$ cat config.mk
export PLATFORM = asap7
export DESIGN_NAME = fetch_ctrl
export DESIGN_NICKNAME = d
export VERILOG_FILES = /design/src/rtl/fetch_ctrl.sv
export SDC_FILE = /design/constraint.sdc
export NUM_CORES = 1
export LEC_CHECK = 0
export BUFFER_PORTS_ARGS = -buffer_cell BUFx4_ASAP7_75t_R
export CAP_MARGIN = 15
export CORE_MARGIN = 1.5
export CORE_UTILIZATION = 40
export CORNER = WC
export CTS_CLUSTER_SIZE = 24
export DETAILED_ROUTE_END_ITERATION = 16
export PLACE_DENSITY_LB_ADDON = 0.15
export SLEW_MARGIN = 20
export SYNTH_ARGS = -nofsm -noshare
export SYNTH_HDL_FRONTEND = slang
export SYNTH_SLANG_ARGS = --single-unit
$ cat constraint.sdc
# times in ps, capacitances in fF
create_clock -name clk -period 940 [get_ports clk]
set_clock_uncertainty 10 [all_clocks]
set_input_delay 141 -clock clk [delete_from_list [all_inputs] [get_ports clk]]
set_output_delay 141 -clock clk [all_outputs]
set_load 1 [all_outputs]
$ cat src/rtl/fetch_ctrl.sv
// Instruction-fetch sequencer for the IF stage.
// Owns the fetch PC and issues batch-aligned I$ requests. Counts accepted but
// unanswered requests and keeps a small in-order tag FIFO so each response can
// be paired with its address and first-valid slot. After a redirect, every
// response still owed by the I$ is squashed. Fetch is throttled by credits
// from the instruction buffer. Each delivered batch is presented for exactly
// one cycle with its PC and a valid-slot mask.
module fetch_ctrl #(
  parameter int unsigned       ADDR_W     = 32,
  parameter logic [ADDR_W-1:0] INIT_PC    = '0,
  parameter int unsigned       BATCH      = 2,
  parameter int unsigned       MAX_OUTST  = 2,
  parameter int unsigned       IBUF_DEPTH = 8
) (
  input  logic                  clk,
  input  logic                  rst_n,
  input  logic                  redirect_valid,
  input  logic [ADDR_W-1:0]     redirect_pc,
  output logic                  ic_req_valid,
  input  logic                  ic_req_ready,
  output logic [ADDR_W-1:0]     ic_req_addr,
  input  logic                  ic_resp_valid,
  input  logic [32*BATCH-1:0]   ic_resp_data,
  output logic                  out_valid,
  output logic [ADDR_W-1:0]     out_pc,
  output logic [32*BATCH-1:0]   out_inst,
  output logic [BATCH-1:0]      out_mask,
  input  logic                  ibuf_pop
);

  localparam int unsigned STEP   = BATCH * 4;
  localparam int unsigned SLOT_W = (BATCH > 1) ? $clog2(BATCH) : 1;
  localparam int unsigned OUT_W  = $clog2(MAX_OUTST + 1);
  localparam int unsigned CRD_W  = $clog2(IBUF_DEPTH + 1);
  localparam int unsigned PTR_W  = (MAX_OUTST > 1) ? $clog2(MAX_OUTST) : 1;

  localparam logic [OUT_W-1:0]  OUTST_MAX = OUT_W'(MAX_OUTST);
  localparam logic [CRD_W-1:0]  CRD_MAX   = CRD_W'(IBUF_DEPTH);
  localparam logic [ADDR_W-1:0] ALIGN_MSK = ~ADDR_W'(STEP - 1);
  localparam logic [PTR_W-1:0]  PTR_LAST  = PTR_W'(MAX_OUTST - 1);

  typedef enum logic [1:0] {
    BOOT0 = 2'd0,
    BOOT1 = 2'd1,
    RUN   = 2'd2
  } state_e;

  // One entry per accepted request: where the batch lives and which slot the
  // program actually entered at.
  typedef struct packed {
    logic [ADDR_W-1:0] addr;
    logic [SLOT_W-1:0] slot;
  } tag_t;

  state_e             state_q, state_d;
  logic               run;

  logic [ADDR_W-1:0]  pc_q, pc_d;
  logic [OUT_W-1:0]   outst_q, outst_d;
  logic [OUT_W-1:0]   drop_q, drop_d;
  logic [CRD_W-1:0]   credits_q, credits_d;

  tag_t               tag_mem [MAX_OUTST];
  logic [PTR_W-1:0]   wr_ptr_q, rd_ptr_q;
  tag_t               rd_tag;
  logic [SLOT_W-1:0]  wr_slot;

  logic               req_fire;
  logic               resp_take;
  logic               resp_drop;
  logic               resp_keep;
  logic               dlv_valid_q;
  logic               dlv_kill;
  logic [BATCH-1:0]   resp_mask;

  function automatic logic [PTR_W-1:0] ptr_inc(input logic [PTR_W-1:0] p);
    return (p == PTR_LAST) ? '0 : p + PTR_W'(1);
  endfunction

  // FSM state register: two settle cycles after reset, then fetch forever.
  // NOTE: sequential state is written with <= so every flop samples the
  // values from before the edge, regardless of statement order.
  always_ff @(posedge clk or negedge rst_n) begin
    if (!rst_n) state_q <= BOOT0;
    else        state_q <= state_d;
  end

  // FSM next state: BOOT0 -> BOOT1 -> RUN, RUN is terminal.
  // NOTE: every combinational output gets a default first so no path leaves
  // it unassigned, which would otherwise infer a latch.
  always_comb begin
    state_d = state_q;
    unique case (state_q)
      BOOT0:   state_d = BOOT1;
      BOOT1:   state_d = RUN;
      RUN:     state_d = RUN;
      default: state_d = BOOT0;
    endcase
  end

  // FSM outputs: fetching is only allowed once the memories have settled.
  always_comb begin
    run = (state_q == RUN);
  end

  assign ic_req_addr  = pc_q & ALIGN_MSK;
  assign ic_req_valid = run && (outst_q < OUTST_MAX) && (credits_q != '0) && !redirect_valid;
  assign req_fire     = ic_req_valid && ic_req_ready;

  // A response with nothing outstanding is a protocol error and is ignored.
  assign resp_take = ic_resp_valid && (outst_q != '0);
  assign resp_drop = resp_take && ((drop_q != '0) || redirect_valid);
  assign resp_keep = resp_take && !resp_drop;

  // A batch captured last cycle is already stale if a redirect shows up now;
  // its buffer slot was never used, so the credit comes back.
  assign dlv_kill  = dlv_valid_q && redirect_valid;
  assign out_valid = dlv_valid_q && !redirect_valid;

  assign rd_tag  = tag_mem[rd_ptr_q];
  assign wr_slot = (BATCH > 1) ? SLOT_W'(pc_q >> 2) : '0;

  // Slot mask: slots before the entry offset belong to the previous path.
  always_comb begin
    resp_mask = '0;
    for (int i = 0; i < BATCH; i++) begin
      resp_mask[i] = (i >= int'(rd_tag.slot));
    end
  end

  // Next PC, outstanding/drop counters and credits.
  always_comb begin
    pc_d = pc_q;
    if (redirect_valid)  pc_d = redirect_pc;
    else if (req_fire)   pc_d = ic_req_addr + ADDR_W'(STEP);

    outst_d = outst_q;
    if (req_fire && !resp_take)      outst_d = outst_q + OUT_W'(1);
    else if (!req_fire && resp_take) outst_d = outst_q - OUT_W'(1);

    drop_d = drop_q;
    if (resp_take && (drop_q != '0)) drop_d = drop_q - OUT_W'(1);
    // Everything still owed by the I$ after this cycle belongs to the old
    // path; drop never exceeds outst, so this is drop plus the live count.
    if (redirect_valid)              drop_d = outst_d;

    credits_d = credits_q + CRD_W'(ibuf_pop) + CRD_W'(resp_drop)
              + CRD_W'(dlv_kill) - CRD_W'(req_fire);
  end

  // Control registers and tag FIFO pointers.
  always_ff @(posedge clk or negedge rst_n) begin
    if (!rst_n) begin
      pc_q      <= INIT_PC;
      outst_q   <= '0;
      drop_q    <= '0;
      credits_q <= CRD_MAX;
      wr_ptr_q  <= '0;
      rd_ptr_q  <= '0;
    end else begin
      pc_q      <= pc_d;
      outst_q   <= outst_d;
      drop_q    <= drop_d;
      credits_q <= credits_d;
      if (req_fire)  wr_ptr_q <= ptr_inc(wr_ptr_q);
      if (resp_take) rd_ptr_q <= ptr_inc(rd_ptr_q);
    end
  end

  // Tag FIFO storage, written on every accepted request.
  // NOTE: the storage array has no reset; the pointers and outst define which
  // entries are live, so stale contents are never read.
  always_ff @(posedge clk) begin
    if (req_fire) tag_mem[wr_ptr_q] <= '{addr: ic_req_addr, slot: wr_slot};
  end

  // Delivery register: one-cycle pulse per kept response.
  always_ff @(posedge clk or negedge rst_n) begin
    if (!rst_n) begin
      dlv_valid_q <= 1'b0;
      out_pc      <= '0;
      out_inst    <= '0;
      out_mask    <= '0;
    end else begin
      dlv_valid_q <= resp_keep;
      if (resp_keep) begin
        out_pc   <= rd_tag.addr;
        out_inst <= ic_resp_data;
        out_mask <= resp_mask;
      end
    end
  end

  a_credits_bounded: assert property (@(posedge clk) disable iff (!rst_n)
    credits_q <= CRD_MAX);

  a_no_orphan_resp: assert property (@(posedge clk) disable iff (!rst_n)
    !(ic_resp_valid && (outst_q == '0)));

  a_req_hold: assert property (@(posedge clk) disable iff (!rst_n)
    (ic_req_valid && !ic_req_ready) |=> (ic_req_valid || redirect_valid));

endmodule

# Yosys cells after proc, flatten, opt, wreduce, memory -nomap -nowiden

Memory sizes are Yosys's and may differ from the RTL's.
Index checks and enable logic that the tools add are counted.

Multiplexer cells: 11
$lt $le $gt $ge: 2
Equal/unequal tests: 2
Reductions and logical operators: 24
$add $sub $neg: 10

Operators with widths:

| operator                                                            | count |
|---|---|
| 32-bit 2-to-1 mux                                                   | 2 |
| 32-bit by 4-bit adder with 32-bit output (second input constant)    | 1 |
| 4-bit by 1-bit adder with 4-bit output                              | 3 |
| 1-bit logical AND                                                   | 12 |
| 2-bit 2-to-1 mux                                                    | 4 |
| 2-bit nonzero test                                                  | 4 |
| 1-bit zero test                                                     | 4 |
| 1-bit 2-to-1 mux                                                    | 4 |
| 2-bit one-hot mux with 2 select lines                               | 1 |
| 4-bit nonzero test                                                  | 1 |
| 2-bit by 1-bit subtractor with 2-bit output (second input constant) | 2 |
| 4-bit by 1-bit subtractor with 4-bit output                         | 1 |
| 1-bit adder (second input constant)                                 | 2 |
| 2-bit by 1-bit adder with 2-bit output (second input constant)      | 1 |
| 2-bit by 1-bit == test with 1-bit output (second input constant)    | 1 |
| 2-bit == test (second input constant)                               | 1 |
| 2-bit zero test                                                     | 1 |
| 2-bit less-than comparator (second input constant)                  | 1 |
| 2-bit OR reduction                                                  | 1 |
| 1-bit greater-or-equal comparator (first input constant)            | 1 |
| 1-bit logical OR                                                    | 1 |

Memories kept: 1
Bits in registers: 143
Bits of input ports: 102
Output and inout bits: 132
Bits in writable memories: 60
Logic and storage cells: 61

Memories:

| name    | words | width | read ports | clocked after Yosys merged registers in | write ports | line | RTL |
|---|---|---|---|---|---|---|---|
| tag_mem | 2     | 30    | 1          | 0                                       | 1           | 63   | `tag_t tag_mem [MAX_OUTST];` |

# Longest topological paths before layout

Gate-level depths: netlist (run 1).

Word-level depth: 10
Mapped depth: 13
Gate-level depth less buffers: 9

# Least setup slack after synthesis (run 1)

Ideal clock, no wire load.

Path kind: register to register
Start point: register credits_q[2]
End point: register credits_q[3]
Library setup time: 34.1 ps
Path buffers: 3
Period minus slack after synthesis: 801.3 ps
Cell stages (with the launch flop): 13
Data arrival time: 757.2 ps
Data required time: 895.9 ps
Setup slack: 138.7 ps
Cells stage by stage: DFFASRHQNx1 -> AND4x1 -> OR5x1 -> BUFx2 -> BUFx2 -> BUFx2 -> XNOR2x2 -> FAx1 -> AND2x2 -> MAJx2 -> AO221x1 -> OA211x2 -> XNOR2x2

Word-level cells in the longest chain between the ends: 5
Elaborated cells between the ends (all ways): 8
Classes of those cells: 4 x add/sub; 4 x reduce/logical

Ends and longest elaborated chain:

| item                                                                           | line | RTL |
|---|---|---|
| from (decl)                                                                    | 61   | `logic [CRD_W-1:0] credits_q, credits_d;` |
| from (signal assigned)                                                         | 164  | `credits_q <= credits_d;` |
| branches (longest 4 deep; another with 4-bit by 1-bit adder with 4-bit output) | -    |  |
| 4-bit by 1-bit subtractor with 4-bit output *                                  | 148  | `+ CRD_W'(dlv_kill) - CRD_W'(req_fire);` |
| named net credits_d[3]                                                         | 61   |  |

Mark *: on every way through the listed nets, which the timed path passes.
A chain may end at the register's enable or synchronous reset.

# Worst setup path in the final report (run 1)

Ends and elaborated chain as after synthesis.

==> results.tsv, run 1 <==
metric	value	unit
status	complete, no violations	
Int Pwr	0.600	mW
worst slew pin tran	229	ps
largest net degree at the start of global routing	96	
count of cell types in the netlist	38	
later-pin clock latency in the skew report	128	ps
synth warn	1	
largest buffer count on any clock path	2	
Final Wtd Congestion	0.551	
global-route usage over all layers	7.92	%
FF-to-FF setup slack	225	ps
ys flop type	DFFASRHQNx1	
power share of the combinational group	41.7	%
Filler Cells Inserted	1812	
Die W	21.4	um
Root Buffer	BUFx4	
Largest stage delay, worst path	122	ps
# diodes	0	
hold slack	12.2	ps
Synth Register Bits	198	
synth-to-layout area growth	24.1	%
Ports	234	
Critical Path RT	1022	ps
drt total wl	3070	um
Tmin final	715	ps
Leak	1810	nW
vias after detailed routing	9332	
Yosys top cell by area	DFFASRHQNx1	
worst path buffer plus inverter count	0	
type of the worst setup path	register to register	
power density cells	5130	mW/mm^2
clock transition at the registers of the reported paths	27	ps
Async SR Flop Fraction	69.7	%
R2R Path End	credits_q[3]	
Reg2Reg Depth	9	
Starting Density	40.9	%
unrepaired setup endpoints after global routing	false	
slack of the critical path	225	ps
Worst EP arrival	798	ps
Via density	6.51	
drt first pass iters	4	
sequential power share	41.2	%
Die ar.	460	um^2
Mapped Cells	980	
Mapped Area	136	um^2
Final nets	1391	
top post-synthesis cells by area	DFFASRHQNx1, DFFHQNx1, AO21x1	
Final Setup Violations	0	
Final period util	76.1	%
top cells by count, synth	INVx1, DFFASRHQNx1, AO21x1	
CTS tree	done	
share of layout cells above drive strength 1	38.3	%
Antenna Nets Post-Route	0	
GRT overflow	0	
Post-CTS Setup Inserts	0	
number of remaining DRC errors	0	
critical-path cell list	AND4x1 > OR5x1 > XNOR2x2 > FAx1 > AND2x2 > MAJx2 > AO221x1 > OA211x2 > XNOR2x2	
maxcap violations	0	
relative slew slack	28.5	%
Clk pwr share	17.1	%
setup TNS	0	ps
clock sink count	198	
Core ar.	333	um^2
pre-CTS WS	175	ps
reg2reg start	credits_q[2]	
Post-Synthesis Mean Instance Area	0.139	um^2
1st-iter DRT viols	202	
H-tree levels	4	
count leader, synth	INVx1	
fmax	1400	MHz
Switching Fraction	30.6	%
hpwl dp	2180	um
Crit-path slowest cell	FAx1	
CTS Buf Count	17	
vias in the first global route	8474	
Hold Crit Class	input port to asynchronous set/reset pin	
DIE HEIGHT	21.4	um
first-pass GRT wire length	4660	um
post-synthesis sequential area ratio	51.3	%
crit-path leading delay family	simple AND/OR/NAND/NOR gates	
maximum VDD drop	1380	uV
post-CTS resize count	0	
CP endpoint kind	register	
DR WL/cell	2.14	um
Yosys top cell area share	38.4	%
final hold viol count	0	
switching pwr	0.265	mW
startpoint types	register	
Final Max Tran Viols	0	
most used cell, CP	XNOR2x2	
IO Port Bufs	225	
CP max FO	5	
CTS Hold Bufs	0	
# rows	67	
layout by cell type, fill, tap and decap left out, types with 3 or more instances in the layout:
master,netlist,routed
NAND2x1,64,64
OR3x1,43,43
BUFx4,0,225
INVx1,169,167
XNOR2x2,15,15
XNOR2x1,15,15
INVx3,0,3
NOR2x1,6,6
BUFx10,0,19
TIEHIx1,1,138
AO21x1,112,112
AND2x2,77,77
AND3x1,7,7
BUFx2,84,9
OA21x2,71,71
BUFx3,5,3
AO221x1,3,3
AOI21x1,4,4
OR4x1,17,17
OA211x2,34,34
OR5x1,8,8
TIELOx1,1,6
DFFHQNx1,60,60
DFFASRHQNx1,138,138
OAI21x1,7,7
OR4x2,5,5
OR2x2,16,16
per-layer routing:
layer | vias up | routed length, um | global-route usage [%] | part of all wire, %
M7 | - | 0 | 0 | 0
M6 | 0 | 0 | 0 | 0
M5 | 0 | 106 | 1.87 | 3.5
M4 | 121 | 308 | 2.95 | 10
M3 | 511 | 1340 | 14.4 | 44
M2 | 5156 | 1310 | 19.8 | 43
M1 | 3544 | - | - | -
logic make-up after synthesis:
logic type,after synthesis,synth area share (%)
AOI/OAI and AO/OA,236,17.2
and+or+nand+nor,247,16.4
adders and majority gates,3,0.396
DFF,198,51.3
buffers and inverters,262,10.7
xor gates and xnor gates,32,3.93
other,2,0.0643
area by class of cell:
cell class                      instances  area [um^2]  area share, %
Sequential cell                       198         69.8           41.3
Multi-Input combinational cell        518         51.7           30.6
Timing Repair Buffer                  238         24.4           14.4
Inverter                              170         7.51           4.45
Tie cell                              144         6.30           3.73
Clock buffer                           24         4.37           2.59
Tap cell                              134         3.91           2.31
Clock inverter                          8        0.948          0.561
per-stage QoR:
stage | cell area [um^2] | cells | power, mW | utilization, %
final | 169 | 1434 | 0.867 | 50.7
after CTS | 169 | 1433 | 0.875 | 50.6
after floorplan | 142 | 1122 | 0.610 | -
after global placement | 163 | 1401 | 0.723 | 49.0
after detailed placement | 163 | 1401 | 0.726 | 49.0
after global routing | 169 | 1434 | 0.903 | 50.7
flip-flops by register name, indices dropped and copies added (netlist names), 2 cells and up:
signal / cells
credits_q: 4
drop_q: 2
out_inst: 64
out_mask: 2
out_pc: 29
outst_q: 2
pc_q: 30
state_q: 2
tag_mem: 60
how the worst max path moves through the flow:
stage                     cells after the start            to      startpoint
after CTS                                     9  credits_q[3]    credits_q[2]
after detailed placement                      9  credits_q[3]  redirect_valid
after global routing                          9  credits_q[3]    credits_q[2]
after global placement                        9  credits_q[3]  redirect_valid
final                                         9  credits_q[3]    credits_q[2]
after floorplan                              12  credits_q[3]    credits_q[2]
power by group through the flow:
stage,clock (mW),sequential (mW),combinational (mW)
floorplan,0,0.358,0.252
global placement,0,0.362,0.361
detailed placement,0,0.363,0.364
CTS,0.152,0.357,0.365
global route,0.157,0.361,0.384
finish,0.149,0.357,0.362
Power figures use the tool's default switching activity.
==> run 2, diff against run 1 <==
==> constraint.sdc (replaced) <==
# times in ps, capacitances in fF
create_clock -name clk -period 640 [get_ports clk]
set_clock_uncertainty 10 [all_clocks]
set_input_delay 96 -clock clk [delete_from_list [all_inputs] [get_ports clk]]
set_output_delay 96 -clock clk [all_outputs]
set_load 1 [all_outputs]
==> run 2 against run 1 <==
  * Via count grew 1.4%
  * Global-route usage is essentially flat
  * Combinational power grew 51%
  * Clock power grew 46%
  * Total power grew 48%
  * Sequential power grew 46%
  * Cell count grew 2.2%
  * Final area grew 1.5%
  * Critical path depth is the same
  * Worst hold slack lost 5.5 ps
  * Utilization grew 0.78 points
  * Fmax grew 16%
  * Largest power group unchanged
  * Highest routed layer unchanged
==> results.tsv, run 2 (synthesized netlist as in run 1, its figures left out) <==
metric	value	unit
global-route usage over all layers	7.96	%
Final period util	96.3	%
Ports	234	
CP max FO	4	
IO Port Bufs	225	
post-CTS resize count	0	
maximum VDD drop	2310	uV
GRT overflow	0	
Tmin final	617	ps
max FFs per register	64	
Worst EP arrival	707	ps
1st-iter DRT viols	154	
H-tree levels	4	
worst slew pin tran	247	ps
Starting Density	40.9	%
CTS tree	done	
relative slew slack	22.8	%
Final Setup Violations	0	
Final Wtd Congestion	0.543	
Core ar.	333	um^2
vias after detailed routing	9467	
Reg2Reg Depth	9	
power density cells	7490	mW/mm^2
hold path depth	3	
hpwl dp	2190	um
maxcap violations	0	
drt first pass iters	4	
Hold Crit Class	input port to register	
later-pin clock latency in the skew report	127	ps
final hold viol count	0	
post-route cell area	172	um^2
status	complete, no violations	
Switching Fraction	30.3	%
Total Power	1.28	mW
Root Buffer	BUFx4	
hold slack	6.73	ps
share of layout cells above drive strength 1	39.7	%
Final Max Tran Viols	0	
switching pwr	0.390	mW
drt total wl	3040	um
DR WL/cell	2.08	um
CTS Buf Count	17	
clock transition at the registers of the reported paths	28	ps
Int Pwr	0.893	mW
placed inst area	165	um^2
most frequent cells in the layout	BUFx4, INVx1, DFFASRHQNx1, TIEHIx1, AO21x1	
Largest Register	out_inst	
unrepaired setup endpoints after global routing	false	
Post-Place Cells	1421	
Clk pwr share	16.9	%
Die ar.	460	um^2
power share of the combinational group	42.6	%
sequential power share	40.5	%
# rows	67	
commonest non-fill, non-tap cell in the layout	BUFx4	
Top Registers	out_inst (64), tag_mem (60), pc_q (30)	
# diodes	0	
startpoint types	register	
Critical Path RT	731	ps
Leak	1870	nW
Final nets	1422	
vias in the first global route	8412	
first-pass GRT wire length	4670	um
Via density	6.46	
Final Non-Filler Cells	1465	
type of the worst setup path	register to register	
fmax	1620	MHz
Antenna Nets Post-Route	0	
CP endpoint kind	register	
largest buffer count on any clock path	2	
DIE HEIGHT	21.4	um
largest net degree at the start of global routing	96	
synth-to-layout area growth	26.0	%
number of remaining DRC errors	0	
Die W	21.4	um
clock sink count	198	
run 2: layer usage:
layer | global-route usage, % | routed length (um) | up-vias
M4 | 2.40 | 271 | 115
M1 | - | - | 3600
M2 | 20.3 | 1340 | 5242
M5 | 2.14 | 109 | 0
M3 | 14.4 | 1320 | 510
M6 | 0 | 0 | 0
M7 | 0 | 0 | -
run 2: repair_timing:
item / 4_1_cts / 5_1_grt
setup buffers: 1 / 0
hold buffers: 7 / 2
endpoints found under the hold margin: 78 / 2
setup endpoints to repair: 1 / 0
run 2: path summary, 6_finish.rpt:
path	slack (ps)	endpoint	startpoint
setup / recovery	23	credits_q[3]	credits_q[1]
hold / removal	7	outst_q[1]	ic_resp_valid
setup reg to reg	23	credits_q[3]	credits_q[1]
hold reg to reg	71	tag_mem[0][0]	tag_mem[0][0]
max in group asynchronous	403	out_pc[9]	rst_n
min in group asynchronous	22	pc_q[28]	rst_n
run 2: power by group through the flow:
stage	combinational (mW)	sequential [mW]	clock [mW]
after floorplan	0.371	0.526	0
after CTS	0.550	0.521	0.222
final	0.547	0.520	0.218
after global placement	0.543	0.527	0
after global routing	0.580	0.526	0.229
after detailed placement	0.546	0.529	0
run 2: final cells by class:
type,count,area [um^2]
repair buffers,269,27.2
inverters,170,7.49
flip-flops and latches,198,69.8
clock inverters,8,0.729
well taps,134,3.91
clock buffers,24,4.40
fillers,1806,162
tie cells,144,6.30
multi-input cells,518,51.7
run 2: through the flow:
stage | setup WS (ps) | setup TNS [ps] | utilization, %
2_1_floorplan | -110 | -193 | -
3_3_place_gp | -20.3 | -20.3 | 49.5
3_5_place_dp | -23.7 | -23.7 | 49.5
4_1_cts | 26.7 | 0 | 51.3
5_1_grt | 14.8 | 0 | 51.5
6_report | 23.5 | 0 | 51.5
run 2: critical path, cell delays in order, from the launching register on:
cell and delay [ps]:
DFFASRHQNx1 95, AND4x1 41, OR5x1 74, XNOR2x2 52, FAx1 76, AND2x2 56, MAJx2 44, AO221x1 41
OA211x2 56, XNOR2x2 44
==> run 3, diff against run 2 <==
==> constraint.sdc (replaced) <==
# times in ps, capacitances in fF
create_clock -name clk -period 640 [get_ports clk]
set_clock_uncertainty 10 [all_clocks]
set_input_delay 96 -clock clk [delete_from_list [all_inputs] [get_ports clk]]
set_output_delay 96 -clock clk [all_outputs]
set_load 10 [all_outputs]
==> run 3 against run 2 <==
  * Clock power is 20% higher
  * Sequential power barely moved
  * Critical path depth stayed put
  * First-iteration DRC count up 16%
  * Utilization up 0.51 points
  * Flip-flop and latch count is the same
  * Count of clock-buffer cells in the layout grew 1
  * Combinational power is 47% higher
  * Fmax fell by 1.3%
  * Critical path type unchanged
  * Largest power group unchanged
==> results.tsv, run 3 (synthesized netlist as in run 1, its figures left out) <==
metric	value	unit
fmax	1600	MHz
CTS Buf Count	17	
Hold Crit Class	input port to asynchronous set/reset pin	
post-route cell area	173	um^2
Largest stage delay, worst path	102	ps
Via density	6.39	
synth-to-layout area growth	27.3	%
power density cells	9150	mW/mm^2
worst path buffer plus inverter count	0	
CP startpoint	credits_q[3]	
global-route usage over all layers	8.08	%
Worst Setup EP	credits_q[3]	
Final Max Tran Viols	0	
Switching Fraction	40.7	%
Int Pwr	0.939	mW
CP Depth	9	
GRT overflow	0	
DR WL/cell	2.08	um
Antenna Nets Post-Route	0	
worst slew pin tran	231	ps
1st-iter DRT viols	178	
Core ar.	333	um^2
Tmin final	624	ps
most frequent cells in the layout	BUFx4, INVx1, DFFASRHQNx1, TIEHIx1, AO21x1	
clock sink count	198	
status	complete, no violations	
Reg2Reg Depth	9	
vias in the first global route	8536	
# rows	67	
Ports	234	
drt first pass iters	3	
Top Registers	out_inst (64), tag_mem (60), pc_q (30)	
DIE HEIGHT	21.4	um
critical-path cell list	AND4x1 > OR5x1 > XNOR2x2 > FAx1 > AND2x2 > MAJx2 > AO221x1 > OA211x2 > XNOR2x2	
largest buffer count on any clock path	2	
clock transition at the registers of the reported paths	27	ps
sequential power share	32.8	%
IO Port Bufs	225	
CP max FO	4	
H-tree levels	4	
Final period util	97.6	%
max FFs per register	64	
Final Setup Violations	0	
Die ar.	460	um^2
commonest non-fill, non-tap cell in the layout	BUFx4	
setup TNS	0	ps
Filler Cells Inserted	1842	
final core utilization	52.0	%
most used cell, CP	XNOR2x2	
drt total wl	3060	um
unrepaired setup endpoints after global routing	false	
wire length on M4	286	um
Crit-path slowest cell	DFFASRHQNx1	
hpwl dp	2200	um
Worst EP arrival	717	ps
first-pass GRT wire length	4720	um
final hold viol count	0	
Clk pwr share	16.5	%
startpoint types	register	
relative slew slack	27.7	%
Die W	21.4	um
Largest Register	out_inst	
hold slack	14.3	ps
later-pin clock latency in the skew report	128	ps
Critical Path RT	732	ps
post-CTS resize count	0	
Root Buffer	BUFx4	
Final nets	1426	
type of the worst setup path	register to register	
crit-path leading delay family	simple AND/OR/NAND/NOR gates	
placed inst area	165	um^2
R2R Path End	credits_q[3]	
largest net degree at the start of global routing	96	
vias after detailed routing	9393	
maximum VDD drop	2630	uV
routed wl M3	1320	um
DRT M2 WL	1360	um
# diodes	0	
reg2reg start	credits_q[3]	
switching pwr	0.645	mW
share of layout cells above drive strength 1	39.9	%
Total Power	1.59	mW
CP endpoint kind	register	
Final Wtd Congestion	0.542	
Starting Density	40.9	%
number of remaining DRC errors	0	
maxcap violations	0	
FF-to-FF setup slack	16	ps
Leak	1910	nW
power share of the combinational group	50.7	%
CTS tree	done	
==> run 3: worst min-delay path by stage <==
stage                          startpoint            end  slack [ps]
final                               rst_n     out_pc[26]          14
after global routing      redirect_pc[14]       pc_q[14]           4
after CTS                   ic_resp_valid     outst_q[1]         0.2
after detailed placement    tag_mem[0][0]  tag_mem[0][0]          69
after global placement      tag_mem[0][0]  tag_mem[0][0]          69
after floorplan                     rst_n   credits_q[3]          43
==> run 3: final cells by class <==
cell class	instances	area [um^2]	area share, %
tap	134	3.91	2.26
sequential	198	69.8	40.3
multi-input combinational	518	51.7	29.8
timing repair buffer	273	27.6	15.9
clock buffer	25	5.85	3.38
clock inverter	7	0.598	0.345
tie	144	6.30	3.64
inverter	170	7.49	4.33
==> run 3: timing repair <==
item / CTS / global route
hold buffers: 10 / 3
hold endpoints to repair: 65 / 3
setup buffers: 1 / 0
pin swaps: 1 / 1
setup endpoints to repair: 1 / 1
==> run 3: through the flow <==
stage                     setup WS (ps)  cells
after floorplan                    -110   1122
after global placement            -17.9   1421
after detailed placement          -24.0   1421
after CTS                          12.3   1464
after global routing              0.598   1469
final                              15.5   1469
==> run 3: worst min-delay path, stage by stage <==
cell    delay (ps)
BUFx2           19
BUFx2           25
BUFx6f          56
==> run 3: power groups by stage <==
stage	clock, mW	combinational, mW	sequential, mW
CTS	0.267	0.807	0.521
detailed placement	0	0.802	0.529
global route	0.276	0.837	0.527
floorplan	0	0.626	0.526
global placement	0	0.799	0.528
finish	0.262	0.803	0.520
==> run 3: metal layers <==
layer / vias up / share of wire (%) / track usage [%]
M1: 3608 / - / -
M2: 5140 / 44 / 20.5
M3: 518 / 43 / 14.5
M4: 127 / 9.3 / 3.02
M5: 0 / 3.1 / 1.81
M6: 0 / 0 / 0
M7: - / 0 / 0
